[src/rtl/button_reader.sv]
// button_reader: debounced push-button reader with press, release and
// long-press strobes plus an 8-bit wrapping press counter.
// Ports: clk, reset_n (sync, active-low), btn_n (raw, active-low pin),
//   btn_level (1 = pressed), press_pulse, release_pulse, long_pulse,
//   press_count[7:0].
// Optional: define BUTTON_READER_REPEAT_EN for auto-repeat while held.
module button_reader #(
   parameter int DEBOUNCE_CYCLES   = 240_000,
   parameter int LONG_PRESS_CYCLES = 24_000_000,
   parameter int REPEAT_CYCLES     = 6_000_000
) (
   input  logic       clk,
   input  logic       reset_n,
   input  logic       btn_n,
   output logic       btn_level,
   output logic       press_pulse,
   output logic       release_pulse,
   output logic       long_pulse,
   output logic [7:0] press_count
);

   typedef enum logic [2:0] {
      IDLE,
      DEB_PRESS,
      PRESSED,
      HELD,
      DEB_RELEASE
   } state_t;

   localparam logic [24:0] DEB_LAST  = 25'(DEBOUNCE_CYCLES - 1);
   localparam logic [24:0] LONG_LAST = 25'(LONG_PRESS_CYCLES - 1);

   state_t      state;
   state_t      state_nxt;
   logic [24:0] deb_cnt;
   logic [24:0] deb_nxt;
   logic [24:0] hold_cnt;
   logic [24:0] hold_nxt;
   logic        long_fired;
   logic        fired_nxt;
   logic        sync_1;
   logic        sync_n;

   logic        level_d;
   logic        press_d;
   logic        release_d;
   logic        long_d;

`ifdef BUTTON_READER_REPEAT_EN
   localparam logic [24:0] REP_LAST = 25'(REPEAT_CYCLES - 1);
   logic [24:0] rep_cnt;
   logic [24:0] rep_nxt;
`endif

   // Two-flop synchronizer; resets to the released level.
   always_ff @(posedge clk) begin
      if (!reset_n) begin
         sync_1 <= 1'b1;
         sync_n <= 1'b1;
      end else begin
         sync_1 <= btn_n;
         sync_n <= sync_1;
      end
   end

   // State and counter registers.
   always_ff @(posedge clk) begin
      if (!reset_n) begin
         state      <= IDLE;
         deb_cnt    <= '0;
         hold_cnt   <= '0;
         long_fired <= 1'b0;
`ifdef BUTTON_READER_REPEAT_EN
         rep_cnt    <= '0;
`endif
      end else begin
         state      <= state_nxt;
         deb_cnt    <= deb_nxt;
         hold_cnt   <= hold_nxt;
         long_fired <= fired_nxt;
`ifdef BUTTON_READER_REPEAT_EN
         rep_cnt    <= rep_nxt;
`endif
      end
   end

   // Next-state and counter logic. A release seen in PRESSED or HELD
   // wins over any threshold reached in the same cycle.
   always_comb begin
      state_nxt = state;
      deb_nxt   = deb_cnt;
      hold_nxt  = hold_cnt;
      fired_nxt = long_fired;
`ifdef BUTTON_READER_REPEAT_EN
      rep_nxt   = rep_cnt;
`endif
      unique case (state)
         IDLE: begin
            if (!sync_n) begin
               state_nxt = DEB_PRESS;
               deb_nxt   = '0;
            end
         end
         DEB_PRESS: begin
            if (sync_n) begin
               state_nxt = IDLE;
            end else if (deb_cnt == DEB_LAST) begin
               state_nxt = PRESSED;
               hold_nxt  = '0;
               fired_nxt = 1'b0;
            end else begin
               deb_nxt = deb_cnt + 25'd1;
            end
         end
         PRESSED: begin
            if (sync_n) begin
               state_nxt = DEB_RELEASE;
               deb_nxt   = '0;
            end else if (hold_cnt == LONG_LAST) begin
               state_nxt = HELD;
               fired_nxt = 1'b1;
`ifdef BUTTON_READER_REPEAT_EN
               rep_nxt   = '0;
`endif
            end else begin
               hold_nxt = hold_cnt + 25'd1;
            end
         end
         HELD: begin
            if (sync_n) begin
               state_nxt = DEB_RELEASE;
               deb_nxt   = '0;
            end else begin
`ifdef BUTTON_READER_REPEAT_EN
               if (rep_cnt == REP_LAST) begin
                  rep_nxt = '0;
               end else begin
                  rep_nxt = rep_cnt + 25'd1;
               end
`endif
            end
         end
         DEB_RELEASE: begin
            // A glitch back to low resumes the press where it left off.
            if (!sync_n) begin
               state_nxt = long_fired ? HELD : PRESSED;
            end else if (deb_cnt == DEB_LAST) begin
               state_nxt = IDLE;
            end else begin
               deb_nxt = deb_cnt + 25'd1;
            end
         end
         default: begin
            state_nxt = IDLE;
         end
      endcase
   end

   // Output decode: next values of the registered outputs.
   always_comb begin
      level_d   = btn_level;
      press_d   = 1'b0;
      release_d = 1'b0;
      long_d    = 1'b0;
      unique case (state)
         DEB_PRESS: begin
            if (!sync_n && deb_cnt == DEB_LAST) begin
               press_d = 1'b1;
               level_d = 1'b1;
            end
         end
         PRESSED: begin
            long_d = !sync_n && hold_cnt == LONG_LAST;
         end
         HELD: begin
`ifdef BUTTON_READER_REPEAT_EN
            press_d = !sync_n && rep_cnt == REP_LAST;
`endif
         end
         DEB_RELEASE: begin
            if (sync_n && deb_cnt == DEB_LAST) begin
               release_d = 1'b1;
               level_d   = 1'b0;
            end
         end
         default: begin
         end
      endcase
   end

   // Registered outputs.
   always_ff @(posedge clk) begin
      if (!reset_n) begin
         btn_level     <= 1'b0;
         press_pulse   <= 1'b0;
         release_pulse <= 1'b0;
         long_pulse    <= 1'b0;
         press_count   <= '0;
      end else begin
         btn_level     <= level_d;
         press_pulse   <= press_d;
         release_pulse <= release_d;
         long_pulse    <= long_d;
         press_count   <= press_count + {7'd0, press_d};
      end
   end

endmodule

[config.mk]
export PLATFORM = ihp-sg13g2
export DESIGN_NAME = button_reader
export DESIGN_NICKNAME = d
export VERILOG_FILES = /design/src/rtl/button_reader.sv
export SDC_FILE = /design/constraint.sdc
export NUM_CORES = 1
export LEC_CHECK = 0
export BUFFER_PORTS_ARGS = -buffer_cell sg13g2_buf_2
export CORE_MARGIN = 22
export CORE_UTILIZATION = 30
export CTS_CLUSTER_DIAMETER = 60
export DETAILED_ROUTE_END_ITERATION = 10
export GPL_ROUTABILITY_DRIVEN = 0
export HOLD_SLACK_MARGIN = 0.12
export PLACE_DENSITY_LB_ADDON = 0.05
export SYNTH_ARGS = -nofsm -noshare
export SYNTH_HDL_FRONTEND = slang
export SYNTH_SLANG_ARGS = --single-unit
[constraint.sdc]
create_clock -name clk -period 1.7 [get_ports clk]
set_input_delay 0.085 -clock clk [delete_from_list [all_inputs] [get_ports clk]]
set_output_delay 0.085 -clock clk [all_outputs]
set_load 0.03 [all_outputs]
After elaboration in Yosys (flattened, before gate mapping)
Cells that the tools add are included.
Widths: inputs -> output; s select.
{"block": "op_classes", "n_mul": 0, "mux": 32, "n_div": 0, "shifts": 0, "bitwise_logic": 0, "order_cmp": 0, "eq_ne": 20, "n_reduce_logical": 16, "add_sub_neg": 3}
{"cell": "$mux 25", "n": 9}
{"cell": "$pmux 25 s4", "n": 1}
{"cell": "$add 25x1->25 const B", "n": 2}
{"cell": "$pmux 25 s2", "n": 1}
{"cell": "$eq 25x18->1 const B", "n": 1}
{"cell": "$eq 25x25->1 const B", "n": 1}
{"cell": "$mux 3", "n": 8}
{"cell": "$ne 2x2->1 const B", "n": 10}
{"cell": "$reduce_and 5->1", "n": 4}
{"cell": "$pmux 3 s5", "n": 1}
{"cell": "$mux 1", "n": 10}
{"cell": "$ne 3x3->1 const B", "n": 3}
{"cell": "$add 8x1->8", "n": 1}
{"cell": "$eq 3x2->1 const B", "n": 2}
{"cell": "$pmux 1 s2", "n": 2}
{"cell": "$reduce_and 2->1", "n": 2}
{"cell": "$reduce_bool 2->1", "n": 2}
{"cell": "$reduce_bool 4->1", "n": 1}
{"cell": "$eq 3x1->1 const B", "n": 1}
{"cell": "$eq 3x3->1 const B", "n": 1}
{"cell": "$logic_and 1x1->1", "n": 3}
{"cell": "$logic_not 3->1", "n": 1}
{"cell": "$reduce_and 3->1", "n": 1}
{"cell": "$ne 2x1->1 const B", "n": 1}
{"cell": "2 further kinds", "n": 2}
{"block": "totals", "memories": 0, "latch_bits": 0, "romBits": 0, "output_inout_bits": 12, "in_bits": 3, "register_bits": 68, "ram_bits": 0}

Logic depth before layout (Yosys ltp)
Gate-level depths: netlist (run 1).
{"block": "logic_depth", "word_depth": 5, "ltp_mapped": 10, "depth_no_buf": 6}

Least setup slack after synthesis (run 1)
OpenSTA, ideal clock, no wires.
{"block": "synth_path", "kind": "reg-to-reg", "startpoint": "reg deb_cnt[0]", "endpoint": "reg press_count[3]", "stages_incl_launch_ff": 9, "path_slack_ns": 0.286, "arrival_ns": 1.292, "n_path_buf": 2, "path_cell_list": "dfrbpq_1 -> and4_1 -> buf_8 -> nand4_1 -> buf_4 -> nor4_2 -> nand4_1 -> xor2_1 -> nor2_1"}
{"block": "synth_via", "elab_chain_len": 5}
{"item": "from (decl)", "line_no": "35", "rtl": "logic [24:0] deb_cnt;"}
{"item": "from (signal assigned)", "line_no": "78", "rtl": "deb_cnt <= deb_nxt;"}
{"item": "$eq 25x18->1", "line_no": "167", "rtl": "if (!sync_n && deb_cnt == DEB_LAST) begin"}
{"item": "$logic_and 1x1->1", "line_no": "167"}
{"item": "$mux 1", "line_no": "167"}
{"item": "$mux 1", "line_no": "165", "rtl": "unique case (state)"}
{"item": "$add 8x1->8", "line_no": "204", "rtl": "press_count <= press_count + {7'd0, press_d};"}
{"item": "to (signal assigned)", "line_no": "204"}
{"item": "to (decl)", "line_no": "19", "rtl": "output logic [7:0] press_count"}
No other way between the ends.
A chain may end at the register's enable or synchronous reset.

Worst setup path in the final report (run 1)
{"block": "layout_path", "startpoint": "reg deb_cnt[0]", "endpoint": "reg hold_cnt[16]"}
{"block": "layout_via", "elab_chain_len": 3}
{"item": "$eq 25x18->1", "line_no": "107", "rtl": "end else if (deb_cnt == DEB_LAST) begin"}
{"item": "$ne 2x2->1 (no line)"}
{"item": "$reduce_and 5->1 (no line)"}
{"item": "to (signal assigned)", "line_no": "79", "rtl": "hold_cnt <= hold_nxt;"}
{"item": "to (decl)", "line_no": "37", "rtl": "logic [24:0] hold_cnt;"}
No other way between the ends.

==> summary.md, run 1 <==
| Metric | Value |
|---|---|
| Final non-filler cell area | approximately 8500 µm² |
| DRC viols | 0 |
| CTS tree | done |
| Worst Clk Skew | 3.41 ps |
| R2R Path Start | deb_cnt[0]$_SDFFE_PN0P_ |
| HP Class | reg -> reg |
| RSZ-0062 raised after global routing | false |
| PortBufs | 14 |
| Max-fanout violation count | 1 |
| Worst slew margin | 0.834 |
| Clock Power Share | 0.476 |
| Area growth, synth to finish | 19.9% |
| Post-synthesis cell count | around 460 |
| CORE AREA | around 23000 µm² |
| Xor and xnor fraction of the mapped netlist area | 0.0551 |
| Fin. Hold Viols | 0 |
| Crit path max-delay cell type | and4_2 |
| Sw Ratio | 0.152 |
| GRT Total Usage | 0.0463 |
| Crit path to | hold_cnt[16]$_SDFFE_PN0P_ |
| Boundary Pins | 15 |
| Post-synthesis mux area share | 0 |
| Final period utilization | 0.914 |
| Part of the power in registers | 0.509 |
| Reg2reg setup slack | roughly 150 ps |
| Startpoint types | register |
| Vias/cell | 5.68 |
| Longest Clk Path Bufs | 2 |
| Initial antenna violation count | 0 |
| TAP cells | 0 |
| Largest stage delay, worst path | 270 ps |
| Synth Cell Area | 7120 µm² |
| DP Area | 7690 µm² |
| Final HPWL DP | 9.88 mm |
| FF-to-FF End | hold_cnt[16]$_SDFFE_PN0P_ |
| Crit path kind | reg -> reg |
| Setup TNS | 0 ps |
| Tightest Pin Transition | approximately 420 ps |
| Simple-gate share of the synthesized area | 0.307 |
| Rows | 40 |
| Status | complete, but fails checks |
| Placed cells | roughly 540 |
| CP bufs+invs | 2 |
| Final Slew Violations | 0 |
| Crit path required time | between 1500 and 2000 ps |
| Most frequent CP cell | buf_1 |
| Top FF cell, synth | dfrbpq_1 |
| Max-cap violations | 0 |
| Peak VDD IR | 14400 µV |
| Worst-path clk slew | 30 ps |
| Post-DR wirelength/cell | between 20 and 25 µm |
| Setup-failing EPs final | 0 |
| Internal | ~0.0036 W |
| Peak Freq | 0.643 GHz |
| Fin cells | 570 |
| Share of layout cells above drive strength 1 | 0.0789 |
| Nets@finish | between 500 and 600 |
| Post-DRT Antenna Nets | 0 |
| Die Ht | ~200 µm |
| Syn Area/Cell | around 16 µm² |
| Most frequent cells in the layout | dfrbpq_1 (68), tiehi (68), nor2_1 (44), a21oi_1 (39), o21ai_1 (36) |
| PnR worst setup slack | 146 ps |
| Leak | approximately 950 nW |
| DRT Pass-1 Iters | 4 |
| Top delay family on crit path | simple AND/OR/NAND/NOR gates |
| ANT cells | 0 |
| Psw | about 0.00065 W |
| Largest net degree at the start of global routing | 17 |
| Seq/Total Area, Yosys | 0.468 |
| TritonCTS buffer count | 17 |
| Starting density of the core | 0.306 |
| Die footprint | 39200 µm² |
| Crit path cell chain | and4_2 -> nand4_1 -> buf_1 -> nor2_1 -> a22oi_1 -> buf_1 -> or3_1 -> a21oi_1 |
| Register bit count reported by yosys | between 60 and 70 |
| Number of global-route vias before repair | approximately 3.4k |
| Crit path DAT | between 1500 and 2000 ps |
| Post-route minimum period | about 1600 ps |
| Comb power frac | 0.015 |
| Starting DRT DRC Count | 160 |
| Post-synth cell types | 31 |
| Post-synthesis compound-gate area fraction | 0.105 |
| H-Tree Depth | 4 |
| Clock sinks | around 70 |
| Grt total ovfl | 0 |
| Power, Total | 0.00426 W |
| Stages on the worst setup path | 8 |
| DP Worst Slack | 137 ps |
| Final wirelength | 12.8 mm |
| CP startpoint | deb_cnt[0]$_SDFFE_PN0P_ |
| Largest family of logic cells by synthesized area | simple AND/OR/NAND/NOR gates |
| Root Driver | buf_8 |
| Yosys Warn Count | 1 |
| Clock latency on the worst-skew pair | roughly 300 ps |
| Chip width | ~200 µm |
| First-pass GRT wire length | around 20 mm |
| Vias | 3237 |
| Pwr/cell area | about 500 nW/µm² |
| FF-to-FF path depth | 8 |
| Crit path max fanout | 8 |
| Failing checks | max-fanout violations |
| Crit. End Element | register |
==> worst register-to-register path, stage delays in order (launching register included) <==
cell      delay [ps]
dfrbpq_1         220
and4_2           270
nand4_1          130
buf_1            150
nor2_1           110
a22oi_1          140
buf_1            170
or3_1            170
a21oi_1           70
==> timing repair <==
item / in CTS / in global routing
hold buffers: 2 / 0
gates resized for setup: 0 / 1
endpoints found under the hold margin: 5 / 0
setup buffers: 0 / 0
endpoints found under the setup margin: 0 / 4
==> registers in the layout, summed over array words and instances, names as in the netlist <==
signal and cells:
deb_cnt 25, hold_cnt 25, press_count 8, state 3, btn_level 1, long_fired 1, long_pulse 1, press_pulse 1
release_pulse 1, sync_1 1, sync_n 1
==> through the flow <==
stage               utilization  hold WS (ps)
floorplan                     -           182
global placement          0.331           250
detailed placement        0.331           254
CTS                       0.368           269
global route              0.368           282
finish                    0.368           268
==> power groups by stage <==
stage	sequential, W	combinational, W	clock [W]
finish	0.00217	0.0000625	0.00203
global placement	0.00219	0.0000590	0
floorplan	0.00218	0.0000418	0
global route	0.00217	0.0000732	0.00215
CTS	0.00217	0.0000623	0.00209
detailed placement	0.00219	0.0000593	0
==> cells by family after synthesis <==
logic type | Yosys count
other | 1
AO/OA/AOI/OAI | 80
buffers and inverters | 55
flip-flops | 68
XOR/XNOR | 27
AND/OR/NAND/NOR | 225
==> metal layers <==
| layer | part of all wire | track usage | routed length (µm) | vias up |
|---|---|---|---|---|
| Metal4 | 0.0037 | 0 | 48 | 0 |
| Metal2 | 0.60 | 0.120 | 7650 | 1415 |
| Metal5 | 0 | 0 | 0 | - |
| Metal1 | - | - | - | 1806 |
| Metal3 | 0.40 | 0.0708 | 5150 | 16 |
==> how the worst min path moves through the flow <==
stage | start | end | cells past startpoint
after floorplan | btn_n | sync_1$_SDFF_PN1_ | 1
after global placement | btn_n | sync_1$_SDFF_PN1_ | 2
after detailed placement | btn_n | sync_1$_SDFF_PN1_ | 2
after CTS | sync_1$_SDFF_PN1_ | sync_n$_SDFF_PN1_ | 1
after global routing | sync_1$_SDFF_PN1_ | sync_n$_SDFF_PN1_ | 1
final | sync_1$_SDFF_PN1_ | sync_n$_SDFF_PN1_ | 1
==> cell usage after synthesis (3+ instances only) <==
cell type,number,area share
dfrbpq_1,68,0.47
nor2_1,44,0.045
a21oi_1,39,0.050
o21ai_1,36,0.046
nand2_1,30,0.031
nor3_1,27,0.034
nand3_1,21,0.027
nand4_1,19,0.029
inv_1,18,0.014
buf_1,16,0.016
buf_2,15,0.019
xnor2_1,15,0.031
or3_1,13,0.023
nor2b_1,12,0.015
xor2_1,12,0.024
nor4_1,11,0.017
nand3b_1,10,0.018
and4_1,9,0.018
and2_1,6,0.0076
nand2b_1,6,0.0076
or2_1,6,0.0076
nor4_2,5,0.015
buf_4,4,0.0082
and3_1,3,0.0054
==> final cells by class <==
class | count | area [µm²]
fillers | 1520 | 14700
inverters | 18 | 98.0
clock inverters | 12 | 65.3
flip-flops and latches | 68 | 3330
clock buffers | 17 | 749
multi-input cells | 332 | 3330
tie cells | 68 | 494
repair buffers | 55 | 474
No activity file was read; power rests on OpenSTA's default activity.
==> run 2, diff against run 1 <==
--- a/config.mk
+++ b/config.mk
@@ -6,6 +6,8 @@
 export NUM_CORES = 1
 export LEC_CHECK = 0
 export BUFFER_PORTS_ARGS = -buffer_cell sg13g2_buf_2
+export CELL_PAD_IN_SITES_DETAIL_PLACEMENT = 1
+export CELL_PAD_IN_SITES_GLOBAL_PLACEMENT = 2
 export CORE_MARGIN = 22
 export CORE_UTILIZATION = 30
 export CTS_CLUSTER_DIAMETER = 60
==> constraint.sdc (replaced) <==
create_clock -name clk -period 2 [get_ports clk]
set_input_delay 0.1 -clock clk [delete_from_list [all_inputs] [get_ports clk]]
set_output_delay 0.1 -clock clk [all_outputs]
set_load 0.03 [all_outputs]
==> run 2 against run 1 <==
The flow still finishes with violations (max-fanout violations). Critical endpoint is now hold_cnt[6]$_SDFFE_PN0P_. Global-route usage up 0.24 points. Largest power group unchanged. Count of clock-buffer cells in the layout unchanged. Non-clock buffer count down 9. Highest routed layer unchanged. First-iteration DRC count down 24%. Critical path type unchanged. Maximum frequency down 7.9%.
==> summary.md, run 2 (same netlist as run 1, synthesis figures left out) <==
| Metric | Value |
|---|---|
| Max-fanout violation count | 1 |
| Core Util, Final | 0.364 |
| CP bufs+invs | 1 |
| Area growth, synth to finish | 18.7% |
| First-pass GRT wire length | between 20 and 25 mm |
| Tightest Pin Transition | roughly 350 ps |
| Top delay family on crit path | simple AND/OR/NAND/NOR gates |
| Die Ht | ~200 µm |
| Leak | between 900 and 1000 nW |
| Boundary Pins | 15 |
| RSZ-0062 raised after global routing | false |
| Crit path max-delay cell type | or4_1 |
| PortBufs | 14 |
| Most frequent cells in the layout | dfrbpq_1 (68), tiehi (68), nor2_1 (44), a21oi_1 (39), o21ai_1 (36) |
| Stages on the worst setup path | 7 |
| Peak Freq | a little under 0.6 GHz |
| Hold path start | sync_1$_SDFF_PN1_ |
| CTS tree | done |
| Hold Path Cell Cnt | 1 |
| Biggest regs | deb_cnt (25), hold_cnt (25), press_count (8) |
| Worst-path clk slew | 30 ps |
| TAP cells | 0 |
| Final HPWL DP | about 10 mm |
| Worst slew margin | 0.861 |
| Post-route minimum period | 1690 ps |
| Sw Ratio | 0.154 |
| Comb power frac | 0.014 |
| Rows | 40 |
| Peak VDD IR | roughly 3400 µV |
| Vias/cell | ~5.7 |
| CORE AREA | between 20000 and 25000 µm² |
| Post-DR wirelength/cell | 24.2 µm |
| Clock Power Share | 0.478 |
| Crit path cell chain | nor4_1 -> nand2b_1 -> or4_1 -> a21oi_2 -> buf_2 -> o21ai_1 -> a21oi_1 |
| ANT cells | 0 |
| Share of layout cells above drive strength 1 | 0.0731 |
| Crit. End Element | register |
| Crit path required time | between 2000 and 2500 ps |
| Die footprint | between 30000 and 40000 µm² |
| Vias | about 3.2k |
| Internal | roughly 0.003 W |
| Crit path DAT | 1850 ps |
| Max-cap violations | 0 |
| DRC viols | 0 |
| Psw | 0.000559 W |
| Pwr/cell area | roughly 430 nW/µm² |
| TritonCTS buffer count | 17 |
| HP Class | reg -> reg |
| Final period utilization | 0.844 |
| Clock latency on the worst-skew pair | 310 ps |
| Clock sinks | 68 |
| Crit path max fanout | 8 |
| Post-DRT Antenna Nets | 0 |
| Status | complete, but fails checks |
| Grt total ovfl | 0 |
| Chip width | approximately 200 µm |
| Crit path kind | reg -> reg |
| Largest stage delay, worst path | 340 ps |
| Longest Clk Path Bufs | 2 |
| Final wirelength | roughly 14 mm |
| Hold endpoint | sync_n$_SDFF_PN1_ |
| Final Slew Violations | 0 |
| Failing checks | max-fanout violations |
| Starting DRT DRC Count | between 100 and 150 |
| Nets@finish | roughly 550 |
| Power, Total | between 0.003 and 0.004 W |
| R2R Path Start | hold_cnt[14]$_SDFFE_PN0P_ |
| Fin. Hold Viols | 0 |
| Root Driver | buf_8 |
| H-Tree Depth | 4 |
| FF-to-FF End | hold_cnt[6]$_SDFFE_PN0P_ |
| Reg2reg setup slack | 310 ps |
| FF-to-FF path depth | 7 |
| Part of the power in registers | 0.508 |
| Setup TNS | 0 ps |
| Number of global-route vias before repair | approximately 3.4k |
| Setup-failing EPs final | 0 |
| DRT Pass-1 Iters | 4 |
| Worst Clk Skew | 15.3 ps |
| Initial antenna violation count | 0 |
| Startpoint types | register |
| Largest net degree at the start of global routing | 17 |
| GRT Total Usage | 0.0487 |
| Starting density of the core | 0.306 |
[run 2: per-stage QoR]
stage | hold WS (ps) | worst slack [ps] | instances | cell area [µm²]
final | 264 | 312 | 561 | 8450
after detailed placement | 260 | 194 | 528 | 7580
after global routing | 273 | 209 | 561 | 8450
after floorplan | 197 | 586 | 523 | 7600
after CTS | 271 | 181 | 559 | 8430
after global placement | 254 | 230 | 528 | 7580
[run 2: layout make-up]
cell class	count	area, µm²
Timing Repair Buffer	46	388
Inverter	18	98.0
Multi-Input combinational cell	332	3320
Tie cell	68	494
Clock buffer	17	749
Fill cell	1677	14800
Clock inverter	12	65.3
Sequential cell	68	3330
[run 2: worst reg2reg max path: cells and delay by family (launching register included)]
| kind | cells | stage delay, ps |
|---|---|---|
| DFF | 1 | 210 |
| AOI/OAI and AO/OA | 3 | 350 |
| buffers and inverters | 1 | 180 |
| and+or+nand+nor | 3 | 800 |
[run 2: how the worst max path moves through the flow]
stage / start / endpoint / slack, ps
finish: hold_cnt[14]$_SDFFE_PN0P_ / hold_cnt[6]$_SDFFE_PN0P_ / 310
global route: deb_cnt[0]$_SDFFE_PN0P_ / deb_cnt[24]$_SDFFE_PN0P_ / 210
CTS: deb_cnt[0]$_SDFFE_PN0P_ / hold_cnt[12]$_SDFFE_PN0P_ / 180
detailed placement: deb_cnt[0]$_SDFFE_PN0P_ / hold_cnt[15]$_SDFFE_PN0P_ / 190
global placement: deb_cnt[0]$_SDFFE_PN0P_ / hold_cnt[15]$_SDFFE_PN0P_ / 230
floorplan: deb_cnt[0]$_SDFFE_PN0P_ / press_count[3]$_SDFF_PN0_ / 590
[run 2: power by group through the flow]
stage                     Sequential [W]  Combinational (W)  Clock [W]
final                            0.00184          0.0000513    0.00173
after global routing             0.00184          0.0000605    0.00183
after CTS                        0.00184          0.0000515    0.00178
after detailed placement         0.00186          0.0000489          0
after global placement           0.00186          0.0000492          0
after floorplan                  0.00186          0.0000356          0
[run 2: metal layers]
layer | track usage | up-vias | wire length (µm)
Metal5 | 0 | - | 0
Metal1 | - | 1785 | -
Metal4 | 0 | 0 | 27
Metal3 | 0.0733 | 14 | 5480
Metal2 | 0.128 | 1408 | 8060
[run 2: timing repair]
action / CTS / global route
gates resized for setup: 0 / 0
setup endpoints to repair: 0 / 1
hold endpoints to repair: 4 / 0
setup buffers: 0 / 2
hold buffers: 2 / 0
==> run 3, diff against run 2 <==
==> constraint.sdc (replaced) <==
create_clock -name clk -period 1.4 [get_ports clk]
set_input_delay 0.07 -clock clk [delete_from_list [all_inputs] [get_ports clk]]
set_output_delay 0.07 -clock clk [all_outputs]
set_load 0.03 [all_outputs]
==> run 3 against run 2 <==
The flow finishes with violations (max-fanout violations, negative setup slack). Routed wire length up 8.5%. Critical path depth rose by 1. Worst setup slack got worse by 420 ps. Sequential cell count is the same. Global-route usage is 0.45 points higher. Cell area grew 12%. Worst hold slack improved by 2.7 ps. Critical path type unchanged.
==> summary.md, run 3 (same netlist as run 1, synthesis figures left out) <==
| Metric | Value |
|---|---|
| Status | complete, but fails checks |
| Failing checks | max-fanout violations, negative setup slack |
| Starting density of the core | 0.306 |
| Startpoint types | register |
| Largest stage delay, worst path | 220 ps |
| Final period utilization | 1.08 |
| Most frequent cells in the layout | buf_1 (89), tiehi (68), dfrbpq_1 (64), nor2_1 (42), o21ai_1 (36) |
| CP bufs+invs | 2 |
| Worst-path clk slew | roughly 30 ps |
| Die footprint | between 30000 and 40000 µm² |
| Vias/cell | 5.50 |
| Crit path DAT | ~1700 ps |
| Final wirelength | 14.7 mm |
| DR WL Metal4 | ~75 µm |
| Boundary Pins | 15 |
| Initial antenna violation count | 0 |
| Final non-filler cell area | between 9000 and 10000 µm² |
| Worst Clk Skew | slightly below 7 ps |
| Crit path cell chain | and4_1 -> nand4_1 -> buf_2 -> nor4_2 -> buf_8 -> nand4_1 -> xor2_1 -> nor2_1 |
| Longest Clk Path Bufs | 2 |
| Fin cells | between 600 and 700 |
| DRT Pass-1 Iters | 4 |
| Starting DRT DRC Count | about 120 |
| PortBufs | 14 |
| ANT cells | 0 |
| Post-DR wirelength/cell | ~23 µm |
| Clock sinks | between 60 and 70 |
| Grt total ovfl | 0 |
| Die Ht | between 150 and 200 µm |
| Crit path required time | between 1500 and 2000 ps |
| Reg2reg setup slack | -110 ps |
| Share of layout cells above drive strength 1 | 0.144 |
| Final HPWL DP | 11.1 mm |
| RSZ-0062 raised after global routing | true |
| Crit path kind | reg -> reg |
| Metal3 WL | 5.90 mm |
| Chip width | 198 µm |
| Clock latency on the worst-skew pair | 300 ps |
| Nets@finish | around 650 |
| Crit. End Element | register |
| Commonest non-fill, non-tap cell in the layout | buf_1 |
| CTS tree | done |
| Fin. Hold Viols | 0 |
| Peak Freq | approximately 0.66 GHz |
| TritonCTS buffer count | 17 |
| PnR worst setup slack | -105 ps |
| Tightest Pin Transition | ~250 ps |
| DP Area | approximately 8300 µm² |
| Most frequent CP cell | nand4_1 |
| Rows | 40 |
| Power, Total | between 0.005 and 0.006 W |
| Leak | about 850 nW |
| GRT Total Usage | 0.0532 |
| Final Slew Violations | 0 |
| DRC viols | 0 |
| CORE AREA | ~23000 µm² |
| Core Util, Final | 0.407 |
| Metal2 Routed Length | between 8 and 9 mm |
| Biggest regs | deb_cnt (25), hold_cnt (25), press_count (8) |
| Vias | about 3.6k |
| HP Class | reg -> reg |
| Number of global-route vias before repair | 3877 |
| Post-route minimum period | 1510 ps |
| Pwr/cell area | 549 nW/µm² |
| H-Tree Depth | 4 |
| Area growth, synth to finish | 32.9% |
| TAP cells | 0 |
| Setup-failing EPs final | 21 |
| Crit path max-delay cell type | and4_1 |
| Root Driver | buf_8 |
| Crit path max fanout | 6 |
| Largest net degree at the start of global routing | 17 |
| Top delay family on crit path | simple AND/OR/NAND/NOR gates |
| Placed cells | approximately 600 |
| Worst slew margin | 0.901 |
| Peak VDD IR | slightly below 7000 µV |
| First-pass GRT wire length | approximately 24 mm |
| Max-fanout violation count | 1 |
| Post-DRT Antenna Nets | 0 |
| Max-cap violations | 0 |
[run 3: worst reg2reg max path: stages, from the launching register on]
cell and delay [ps]:
dfrbpq_1 190, and4_1 220, nand4_1 120, buf_2 140, nor4_2 200, buf_8 130
nand4_1 160, xor2_1 140, nor2_1 60
[run 3: routing by layer]
metal	track usage	share of wire	up-vias
Metal1	-	-	1962
Metal2	0.140	0.59	1608
Metal3	0.0802	0.40	13
Metal4	0	0.0051	0
Metal5	0	0	-
[run 3: area by class of cell]
class / instances / area, µm²
inverters: 18 / 98.0
multi-input cells: 332 / 3440
clock buffers: 17 / 749
repair buffers: 137 / 1270
tie cells: 68 / 494
fillers: 1674 / 13800
clock inverters: 12 / 65.3
flip-flops and latches: 68 / 3340
[run 3: final timing paths]
| path | depth (start not counted) | to | from |
|---|---|---|---|
| max | 8 | press_count[3]$_SDFF_PN0_ | deb_cnt[0]$_SDFFE_PN0P_ |
| min | 1 | sync_n$_SDFF_PN1_ | sync_1$_SDFF_PN1_ |
| max reg2reg | 8 | press_count[3]$_SDFF_PN0_ | deb_cnt[0]$_SDFFE_PN0P_ |
| min reg2reg | 1 | sync_n$_SDFF_PN1_ | sync_1$_SDFF_PN1_ |
[run 3: stage by stage]
step                      TNS (ps)  setup WS (ps)  hold WS [ps]
after floorplan                  0           29.2           167
after global placement        -256          -83.1           230
after detailed placement      -469           -146           235
after CTS                     -487          -76.0           272
after global routing         -8000           -220           273
final                         -454           -105           267
[run 3: repair_timing]
| item | CTS | global route |
|---|---|---|
| endpoints found under the setup margin | 18 | 62 |
| hold endpoints to repair | 6 | 0 |
| gates resized for setup | 6 | 31 |
| hold buffers | 3 | 0 |
| pin swaps | 11 | 44 |
| setup buffers | 8 | 14 |
[run 3: where the power goes]
group	total, W	switching (W)	internal [W]
clock	0.00247	0.000738	0.00174
combinational	0.0000896	0.0000614	0.0000281
sequential	0.00263	0.00000181	0.00263
total	0.00519	0.000801	0.00439
